**config.mk**
```make
export PLATFORM = ihp-sg13g2
export DESIGN_NAME = reg_wr_arb
export DESIGN_NICKNAME = d
export VERILOG_FILES = /design/src/rtl/reg_wr_arb_pkg.sv /design/src/rtl/reg_wr_arb_rr_pick.sv /design/src/rtl/reg_wr_arb.sv
export SDC_FILE = /design/constraint.sdc
export NUM_CORES = 1
export LEC_CHECK = 0
export BUFFER_PORTS_ARGS = -buffer_cell sg13g2_buf_2
export CAP_MARGIN = 30
export CORE_UTILIZATION = 30
export DETAILED_ROUTE_END_ITERATION = 7
export SYNTH_ARGS = -nofsm -noshare
export SYNTH_HDL_FRONTEND = slang
export SYNTH_SLANG_ARGS = --single-unit
```
**constraint.sdc**
```tcl
create_clock -name clk -period 1.7 [get_ports clk]
set_input_delay 0.34 -clock clk [delete_from_list [all_inputs] [get_ports clk]]
set_output_delay 0.34 -clock clk [all_outputs]
set_load 0.02 [all_outputs]
```
**src/rtl/reg_wr_arb_pkg.sv**
```systemverilog
// reg_wr_arb_pkg: shared types and helpers for the register-bank write arbiter.
//   arb_state_t : arbiter FSM states (IDLE, LOCKED)
//   idx_width() : index width for a given requester count (minimum 1 bit)
//   rr_first()  : round-robin search returning the winner index and a valid flag
package reg_wr_arb_pkg;

    typedef enum logic {
        IDLE   = 1'b0,
        LOCKED = 1'b1
    } arb_state_t;

    // Upper bound on requester count supported by rr_first.
    localparam int RR_MAX_REQ   = 32;
    localparam int RR_IDX_MAX_W = 5;

    typedef struct packed {
        logic                    valid;
        logic [RR_IDX_MAX_W-1:0] idx;
    } rr_res_t;

    function automatic int idx_width(input int n);
        return (n > 1) ? $clog2(n) : 1;
    endfunction

    // Scan offsets from the highest down to zero so that the smallest offset
    // from ptr that has a request is the last one written, i.e. the winner.
    function automatic rr_res_t rr_first(input logic [RR_MAX_REQ-1:0] req,
                                         input int ptr,
                                         input int n);
        rr_res_t res;
        int      k;
        res = '0;
        for (int i = RR_MAX_REQ - 1; i >= 0; i--) begin
            if (i < n) begin
                k = ptr + i;
                if (k >= n) begin
                    k = k - n;
                end
                if (req[k]) begin
                    res.valid = 1'b1;
                    res.idx   = k[RR_IDX_MAX_W-1:0];
                end
            end
        end
        return res;
    endfunction

endpackage

```
**src/rtl/reg_wr_arb_rr_pick.sv**
```systemverilog
// rr_pick: combinational masked round-robin picker.
//   req    : raw request vector
//   mask   : requesters excluded from this pick
//   ptr    : index where the search starts (wraps at NUM_REQ-1 -> 0)
//   onehot : one-hot winner, all zero when nothing is eligible
//   idx    : winner index (don't care when valid=0)
//   valid  : at least one eligible request
module rr_pick
    import reg_wr_arb_pkg::*;
#(
    parameter int NUM_REQ = 4,
    parameter int IDX_W   = idx_width(NUM_REQ)
) (
    input  logic [NUM_REQ-1:0] req,
    input  logic [NUM_REQ-1:0] mask,
    input  logic [IDX_W-1:0]   ptr,
    output logic [NUM_REQ-1:0] onehot,
    output logic [IDX_W-1:0]   idx,
    output logic               valid
);

    logic [RR_MAX_REQ-1:0] elig_ext;
    rr_res_t               res;

    always_comb begin
        elig_ext                = '0;
        elig_ext[NUM_REQ-1:0]   = req & ~mask;
        res                     = rr_first(elig_ext, int'(ptr), NUM_REQ);
    end

    assign valid = res.valid;
    assign idx   = res.idx[IDX_W-1:0];

    for (genvar gi = 0; gi < NUM_REQ; gi++) begin : g_onehot
        assign onehot[gi] = res.valid && (res.idx == RR_IDX_MAX_W'(gi));
    end

endmodule

```
**src/rtl/reg_wr_arb.sv**
```systemverilog
// reg_wr_arb: round-robin write arbiter in front of a shared register bank.
//   clk, rst          : clock, synchronous active-high reset
//   req/lock          : per-requester write and lock requests
//   addr/wdata        : packed per-requester write address / data
//   gnt               : registered one-hot grant pulse
//   wr_en/addr/data   : registered write port into the register bank
//   locked            : high on grants that belong to a locked burst
//   wait_max          : (only with REG_WR_ARB_STATS_EN) longest req-to-gnt wait
// Optional feature macro: REG_WR_ARB_STATS_EN.
module reg_wr_arb
    import reg_wr_arb_pkg::*;
#(
    parameter int NUM_REQ  = 4,
    parameter int DATA_W   = 8,
    parameter int ADDR_W   = 2,
    parameter int LOCK_MAX = 8
) (
    input  logic                        clk,
    input  logic                        rst,
    input  logic [NUM_REQ-1:0]          req,
    input  logic [NUM_REQ-1:0]          lock,
    input  logic [NUM_REQ*ADDR_W-1:0]   addr,
    input  logic [NUM_REQ*DATA_W-1:0]   wdata,
    output logic [NUM_REQ-1:0]          gnt,
    output logic                        wr_en,
    output logic [ADDR_W-1:0]           wr_addr,
    output logic [DATA_W-1:0]           wr_data,
    output logic                        locked
`ifdef REG_WR_ARB_STATS_EN
    ,
    output logic [7:0]                  wait_max
`endif
);

    localparam int IDX_W = idx_width(NUM_REQ);
    localparam int CNT_W = $clog2(LOCK_MAX + 1);

    arb_state_t          state_q, state_d;
    logic [IDX_W-1:0]    ptr_q, ptr_d;
    logic [IDX_W-1:0]    owner_q, owner_d;
    logic [CNT_W-1:0]    cnt_q, cnt_d;
    logic [NUM_REQ-1:0]  gnt_q, gnt_d;
    logic                wr_en_q, wr_en_d;
    logic [ADDR_W-1:0]   wr_addr_q, wr_addr_d;
    logic [DATA_W-1:0]   wr_data_q, wr_data_d;
    logic                locked_q, locked_d;

    logic [ADDR_W-1:0]   addr_arr [NUM_REQ];
    logic [DATA_W-1:0]   wdata_arr [NUM_REQ];

    for (genvar gi = 0; gi < NUM_REQ; gi++) begin : g_unpack
        assign addr_arr[gi]  = addr[gi*ADDR_W +: ADDR_W];
        assign wdata_arr[gi] = wdata[gi*DATA_W +: DATA_W];
    end

    logic [NUM_REQ-1:0]  owner_oh;
    logic [NUM_REQ-1:0]  pick_mask;
    logic [IDX_W-1:0]    pick_ptr;
    logic [NUM_REQ-1:0]  pick_onehot;
    logic [IDX_W-1:0]    pick_idx;
    logic                pick_valid;

    // In IDLE the requester currently shown on gnt is masked so its held req
    // is not granted twice. In LOCKED only the owner is eligible, and it is
    // not masked: each cycle it holds req is another beat of the burst.
    always_comb begin
        owner_oh          = '0;
        owner_oh[owner_q] = 1'b1;
        if (state_q == LOCKED) begin
            pick_mask = ~owner_oh;
            pick_ptr  = owner_q;
        end else begin
            pick_mask = gnt_q;
            pick_ptr  = ptr_q;
        end
    end

    rr_pick #(
        .NUM_REQ (NUM_REQ),
        .IDX_W   (IDX_W)
    ) u_rr_pick (
        .req    (req),
        .mask   (pick_mask),
        .ptr    (pick_ptr),
        .onehot (pick_onehot),
        .idx    (pick_idx),
        .valid  (pick_valid)
    );

    always_comb begin
        state_d   = state_q;
        ptr_d     = ptr_q;
        owner_d   = owner_q;
        cnt_d     = cnt_q;
        gnt_d     = '0;
        wr_en_d   = 1'b0;
        wr_addr_d = wr_addr_q;
        wr_data_d = wr_data_q;
        locked_d  = 1'b0;

        if (pick_valid) begin
            gnt_d     = pick_onehot;
            wr_en_d   = 1'b1;
            wr_addr_d = addr_arr[pick_idx];
            wr_data_d = wdata_arr[pick_idx];
            ptr_d     = pick_idx + 1'b1;
        end

        case (state_q)
            IDLE: begin
                if (pick_valid && lock[pick_idx]) begin
                    locked_d = 1'b1;
                    // A one-beat burst is already complete after this grant.
                    if (LOCK_MAX > 1) begin
                        state_d = LOCKED;
                        owner_d = pick_idx;
                        cnt_d   = CNT_W'(1);
                    end
                end
            end
            LOCKED: begin
                if (!req[owner_q]) begin
                    // Owner went away: release without a grant this cycle.
                    state_d = IDLE;
                    cnt_d   = '0;
                    ptr_d   = owner_q + 1'b1;
                end else if (!lock[owner_q]) begin
                    // Final, unlocked write from the owner ends the burst.
                    state_d = IDLE;
                    cnt_d   = '0;
                end else begin
                    locked_d = 1'b1;
                    if (cnt_q == CNT_W'(LOCK_MAX - 1)) begin
                        // This grant reaches LOCK_MAX; peers get the next turn.
                        state_d = IDLE;
                        cnt_d   = '0;
                    end else begin
                        cnt_d = cnt_q + 1'b1;
                    end
                end
            end
            default: begin
                state_d = IDLE;
            end
        endcase
    end

    always_ff @(posedge clk) begin
        if (rst) begin
            state_q   <= IDLE;
            ptr_q     <= '0;
            owner_q   <= '0;
            cnt_q     <= '0;
            gnt_q     <= '0;
            wr_en_q   <= 1'b0;
            wr_addr_q <= '0;
            wr_data_q <= '0;
            locked_q  <= 1'b0;
        end else begin
            state_q   <= state_d;
            ptr_q     <= ptr_d;
            owner_q   <= owner_d;
            cnt_q     <= cnt_d;
            gnt_q     <= gnt_d;
            wr_en_q   <= wr_en_d;
            wr_addr_q <= wr_addr_d;
            wr_data_q <= wr_data_d;
            locked_q  <= locked_d;
        end
    end

    assign gnt     = gnt_q;
    assign wr_en   = wr_en_q;
    assign wr_addr = wr_addr_q;
    assign wr_data = wr_data_q;
    assign locked  = locked_q;

`ifdef REG_WR_ARB_STATS_EN
    // Per-requester wait counters count cycles of req without the matching
    // gnt on the output; they clear on the cycle gnt is shown.
    logic [7:0] wcnt_q [NUM_REQ];
    logic [7:0] wcnt_d [NUM_REQ];
    logic [7:0] wait_max_q, wait_max_d;

    always_comb begin
        wait_max_d = wait_max_q;
        for (int i = 0; i < NUM_REQ; i++) begin
            if (gnt_q[i]) begin
                wcnt_d[i] = '0;
            end else if (req[i] && (wcnt_q[i] != 8'hFF)) begin
                wcnt_d[i] = wcnt_q[i] + 8'd1;
            end else begin
                wcnt_d[i] = wcnt_q[i];
            end
            if (wcnt_q[i] > wait_max_d) begin
                wait_max_d = wcnt_q[i];
            end
        end
    end

    always_ff @(posedge clk) begin
        if (rst) begin
            wait_max_q <= '0;
            for (int i = 0; i < NUM_REQ; i++) begin
                wcnt_q[i] <= '0;
            end
        end else begin
            wait_max_q <= wait_max_d;
            for (int i = 0; i < NUM_REQ; i++) begin
                wcnt_q[i] <= wcnt_d[i];
            end
        end
    end

    assign wait_max = wait_max_q;
`endif

endmodule
```
==> results of run 1 <==
==> cell families (layout without fill, tap and decap cells) <==
kind of cell	after synthesis	count (layout)	synth area share, %
muxes	28	28	18.13
other	1	25	0.2316
AOI/OAI and AO/OA	34	34	10.99
DFF	25	25	39.09
xor gates and xnor gates	2	2	0.9266
and+or+nand+nor	84	84	23.98
buffers and inverters	16	109	6.660
==> flip-flops by register name, indices dropped and copies added (netlist names) <==
register  cells
cnt_q         4
gnt           4
locked        1
owner_q       2
ptr_q         2
state_q       1
wr_addr       2
wr_data       8
wr_en         1
==> routing by layer <==
layer / GRT usage [%] / part of all wire [%] / up-vias
Metal1: - / - / 899
Metal5: 0 / 0 / -
Metal2: 12.24 / 51 / 731
Metal3: 8.835 / 46 / 31
Metal4: 0 / 2.7 / 0
==> placed cells by master (no fill, tap or decap), drive strengths merged, types with 4 or more instances in the layout <==
master	instances
buf	99
a21oi	10
tiehi	25
nor3	4
and2	5
mux2	25
dfrbpq	25
nand2b	9
or2	4
a22oi	12
nand4	4
inv	10
o21ai	9
nor2	16
nand2	28
nor2b	4
==> final timing paths <==
kind                  from          to  slack (ns)  cells past startpoint
setup reg to reg   state_q  owner_q[1]        0.12                     12
hold / removal    cnt_q[3]    cnt_q[3]        0.28                      2
setup / recovery   state_q  owner_q[1]        0.12                     12
hold reg to reg   cnt_q[3]    cnt_q[3]        0.28                      2
==> area by class of cell <==
cell class / instances / area, um^2 / area share [%]
clock inverter: 3 / 16.33 / 0.3935
sequential: 25 / 1232 / 29.69
inverter: 7 / 52.62 / 1.268
clock buffer: 5 / 72.58 / 1.749
timing repair buffer: 94 / 883.6 / 21.29
tie: 25 / 181.4 / 4.373
multi-input combinational: 148 / 1711 / 41.23
==> critical path, cell delays in order, from the launching register on <==
cell and delay [ns]:
dfrbpq_2 0.21, buf_1 0.09, nand2b_2 0.12, nor3_1 0.09
or4_1 0.12, a21oi_1 0.07, a221oi_1 0.14, buf_8 0.13
buf_1 0.07, buf_4 0.10, mux2_1 0.16, o21ai_1 0.09
a21oi_1 0.07
==> metrics by stage <==
step | power [mW] | TNS, ns | hold slack (ns) | util (%) | area [um^2]
2_1_floorplan | 2.265 | 0 | 0.2502 | - | 3308
3_3_place_gp | 2.668 | 0 | 0.2660 | 39.21 | 3921
3_5_place_dp | 2.687 | -1.100 | 0.2714 | 39.28 | 3928
4_1_cts | 2.957 | 0 | 0.2864 | 40.33 | 4033
5_1_grt | 3.261 | -0.02000 | 0.2990 | 41.49 | 4150
6_report | 3.062 | 0 | 0.2802 | 41.49 | 4150
==> where the power goes <==
part	internal (mW)	switching (mW)
logic	0.905	0.734
registers	1.07	0.103
clock network	0.114	0.132
==> what timing repair did <==
item	CTS	global route
pin swaps	1	7
resized for setup	3	11
setup buffers	1	9
setup endpoints to repair	5	13
==> results by group, run 1 <==
Timing
  • Clock Skews: approximately 0.0016 ns
  • Final Hold Viols: 0
  • Crit path time final: ~1.6 ns
  • Fin worst setup slack: approximately 0.12 ns
  • Fin. max-slew vios: 0
  • Worst Tran Pin Value: 0.1811 ns
  • Max-fanout violation count: 0
  • Slew margin rel.: 92.78%
  • F_max: 633.0 MHz
  • # setup viols final: 0
  • Post-route clock period utilization: between 90% and 100%

Cells and area
  • Ant diodes: 0
  • Area Growth Syn to Fin: 32.43%
  • Final nets: roughly 360
  • Share of cells above drive strength 1: between 30% and 40%
  • Fillers: 650
  • Finished Layout Cells: around 310

Yosys
  • Synth Area per Inst: ~16 um^2
  • Yosys top cell by area: dfrbpq_1
  • Cell with the most instances after synthesis: nand2_1
  • Mapped cell area: about 3100 um^2
  • YS warnings: 1
  • Ys flop type: dfrbpq_1
  • Seq/Total Area, Yosys: 39.09%
  • Largest cells by area after synthesis: dfrbpq_1 (39%), mux2_1 (14%), nand2_1 (6.0%)
  • Distinct cells, synth: 35
  • Top cells by count, synth: nand2_1 (26), dfrbpq_1 (25), mux2_1 (25), nor2_1 (13), a22oi_1 (12)
  • Cells after synthesis: 190
  • Yosys reg bits: 25
  • Synth top area share: between 30% and 40%

Placement
  • Placer Congestion: between 0.6 and 0.7
  • Worst slack, placed: -0.2322 ns
  • Number of port buffers: 65
  • Post-DP HPWL: between 6000 and 7000 um
  • Dpl cells: 289

Global routing
  • Largest net degree at the start of global routing: 9
  • Total grt overflow: 0
  • First-pass GRT wire length: ~11000 um
  • GRT Overall Usage: ~5.2%
  • Number of global-route vias before repair: roughly 1.7k
  • Antenna violations before repair: 0

Floorplan
  • Die Span X: 137.2 um
  • Die area: between 15000 and 20000 um^2
  • Ports: 66
  • Die Y: about 140 um
  • Well Taps: 0
  • Num rows: 26
  • Initial Utilization: around 31%
  • Core area: around 10000 um^2

Power and ir drop
  • Lkg Pwr: 383.3 nW
  • VDD IR max: a little under 8 mV
  • Pwr dens: 738.0 nW/um^2

Clocking
  • Deepest clock path buffer count: 2
  • Clk sink count: 25
  • Skew-Pair Late Insertion Delay: between 0.15 and 0.2 ns
  • Root Buffer: buf_4
  • Post-CTS Hold Buffers: 0
  • Reg clk slew, reported paths: ~0.05 ns
  • H-tree levels: 2
  • TritonCTS clock tree: done
  • Num CTS Buffers: 5

Detailed routing
  • DR pass1 iterations: 4
  • Initial DRC count: roughly 110
  • WL/cell: about 24 um
  • Routed Metal4 length: just under 200 um
  • DR WL Metal3: about 3400 um
  • Number of remaining DRC errors: 0
  • Metal2 WL: around 3700 um
  • Vias: between 1.5k and 2k
  • DRT antenna net count: 0
  • Via density: about 5.4
  • Final wirelength: ~7300 um

Setup path
  • CP startpoint kind: flop
  • Critical-path maximum fanout: 7
  • Worst Path Class, Setup: flop to flop
  • Crit path capture type: flop
  • CP required: 1.78 ns
  • Worst endpoint data arrival time: ~1.7 ns

Worst hold path
  • Worst hold path class: flop to flop

Run
  • Maxcap violations: 0

Run status
  • Status: finished clean
No activity file was read; power rests on OpenSTA's default activity.
==> run 2, diff against run 1 <==
Settings changed: SETUP_SLACK_MARGIN from default to 0.2.
==> run 2 against run 1 <==
Effect of this change:
- global-route usage is essentially flat
- wire length decreased by 5.1%
- fmax is 2.2% higher
- die area stayed put
- clock power hardly changed
- worst hold slack improved by 0.00068 ns
- sequential share of layout area shrank 0.14 points
- count of clock-buffer cells in the layout unchanged
- register-to-register slack better by 0.03 ns
- final area rose by 0.48%
- sequential power about the same
- critical path type unchanged
- critical endpoint is now owner_q[0]
==> results by group, run 2 (same netlist as run 1, synthesis figures left out) <==
Run status
  • Status: finished clean

Power and ir drop
  • Pwr dens: 738.3 nW/um^2
  • Switching share of total power: 31.46%
  • Internal power: between 2 and 2.5 mW
  • Combinational power share: 53.5%
  • Sequential Power Share: 38.5%
  • VDD IR max: 9.212 mV
  • Lkg Pwr: 384.7 nW
  • Power share of the clock group: roughly 8.0%
  • Total power: about 3.1 mW
  • Net switching power: ~970 uW

Floorplan
  • Die Y: between 100 and 150 um
  • Core area: 10000 um^2
  • Num rows: 26
  • Initial Utilization: 31.33%
  • Ports: 66
  • Die area: 18820 um^2
  • Die Span X: 137.2 um
  • Well Taps: 0

Setup path
  • Crit path capture type: flop
  • CP required: between 1.5 and 2 ns
  • CP startpoint kind: flop
  • Cell Chain, Critical Path: nand2b_2, or2_1, nand4_1, buf_2, a221oi_1, buf_8, mux4_1, nand2_2, mux2_1
  • Critical path depth: 9
  • Largest stage delay, worst path: approximately 0.24 ns
  • Worst Path Class, Setup: flop to flop
  • Critical-path maximum fanout: 6
  • Reg2Reg Depth: 9
  • Worst endpoint data arrival time: about 1.6 ns
  • Crit-path leading delay family: simple AND/OR/NAND/NOR gates
  • Crit path buffers/inverters: 2
  • Critical path's slowest cell: dfrbpq_2

Clocking
  • Clk sink count: 25
  • Root Buffer: buf_4
  • Deepest clock path buffer count: 2
  • Skew-Pair Late Insertion Delay: ~0.20 ns
  • Reg clk slew, reported paths: around 0.05 ns
  • Num CTS Buffers: 5
  • TritonCTS clock tree: done
  • H-tree levels: 2
  • Post-CTS Hold Buffers: 0

Detailed routing
  • Final wirelength: approximately 7000 um
  • DR pass1 iterations: 4
  • Number of remaining DRC errors: 0
  • DRT antenna net count: 0
  • WL/cell: about 23 um
  • Vias: between 1.5k and 2k
  • Via density: 5.516
  • Initial DRC count: 130

Timing
  • Worst Tran Pin Value: between 0.2 and 0.25 ns
  • F_max: ~650 MHz
  • Crit path time final: between 1.5 and 2 ns
  • Slew margin rel.: 91.54%
  • # setup viols final: 0
  • Worst Hold Slack: between 0.2 and 0.3 ns
  • Fin. max-slew vios: 0
  • Clock Skews: around 0.0046 ns
  • RSZ-0062 raised after global routing: true
  • Post-route clock period utilization: between 90% and 100%
  • Setup TNS: 0 ns
  • Max-fanout violation count: 0
  • Final Hold Viols: 0

Placement
  • Number of port buffers: 65
  • Dpl cells: slightly below 300
  • Post-DP HPWL: between 5000 and 6000 um
  • Placer Congestion: about 0.57

Worst hold path
  • Worst hold path class: flop to flop
  • Hold depth: 2

Global routing
  • Total grt overflow: 0
  • Largest net degree at the start of global routing: 9
  • Antenna violations before repair: 0
  • Number of global-route vias before repair: between 1.5k and 2k
  • GRT Overall Usage: a little over 5%
  • First-pass GRT wire length: between 10000 and 15000 um

Cells and area
  • Fillers: roughly 630
  • Most frequent cells in the layout: buf_2 (68), nand2_1 (26), mux2_1 (25), tiehi (25), dfrbpq_1 (21)
  • Share of cells above drive strength 1: between 30% and 40%
  • Max FFs per register: 8
  • Ant diodes: 0
  • Leading cell type in the layout, fill and taps excluded: buf_2
  • Finished Layout Cells: around 300
  • Area Growth Syn to Fin: 33.06%
  • Final nets: between 300 and 400

Run
  • Maxcap violations: 0
run 2: cell count changes in the layout (fill, tap and decap cells not counted), sizes merged:
cell  change
buf       -3
run 2: final timing paths:
kind,start,to,slack [ns]
min,cnt_q[3],cnt_q[3],0.28
max reg2reg,state_q,owner_q[0],0.15
max,state_q,owner_q[0],0.15
min reg2reg,cnt_q[3],cnt_q[3],0.28
run 2: final cells by class:
type / instances / area [um^2] / share of cell area, %
Multi-Input combinational cell: 148 / 1718 / 41.21
Sequential cell: 25 / 1232 / 29.55
Timing Repair Buffer: 91 / 896.3 / 21.50
Tie cell: 25 / 181.4 / 4.352
Clock buffer: 5 / 72.58 / 1.741
Inverter: 7 / 52.62 / 1.262
Clock inverter: 3 / 16.33 / 0.3916
run 2: metal layers:
metal	wire [um]	share of wire, %	GRT usage, %	up-vias
Metal2	3185	46	11.39	751
Metal4	155	2.2	0.09794	0
Metal1	-	-	-	891
Metal5	0	0	0	-
Metal3	3631	52	9.386	35
run 2: worst min-delay path: stages (launching register included):
cell and delay, ns:
dfrbpq_1 0.19, nand2_1 0.04, a21oi_1 0.03
run 2: metrics by stage:
stage                     worst slack [ns]  cell area (um^2)  utilization, %
after floorplan                     0.2010              3319               -
after global placement             0.01112              3923           39.22
after detailed placement           0.01653              3923           39.22
after CTS                           0.1963              4121           41.20
after global routing               0.06279              4169           41.69
final                               0.1547              4169           41.69
run 2: timing repair:
item	CTS	global route
resized for setup	13	5
setup buffers	5	2
gates cloned	0	0
pin swaps	6	8
setup endpoints to repair	19	19
run 2: power groups by stage:
stage	Clock [mW]	Combinational, mW	Sequential, mW
detailed placement	0	1.47	1.19
global route	0.285	1.79	1.20
CTS	0.257	1.60	1.18
floorplan	0	1.07	1.22
finish	0.246	1.65	1.19
global placement	0	1.46	1.18
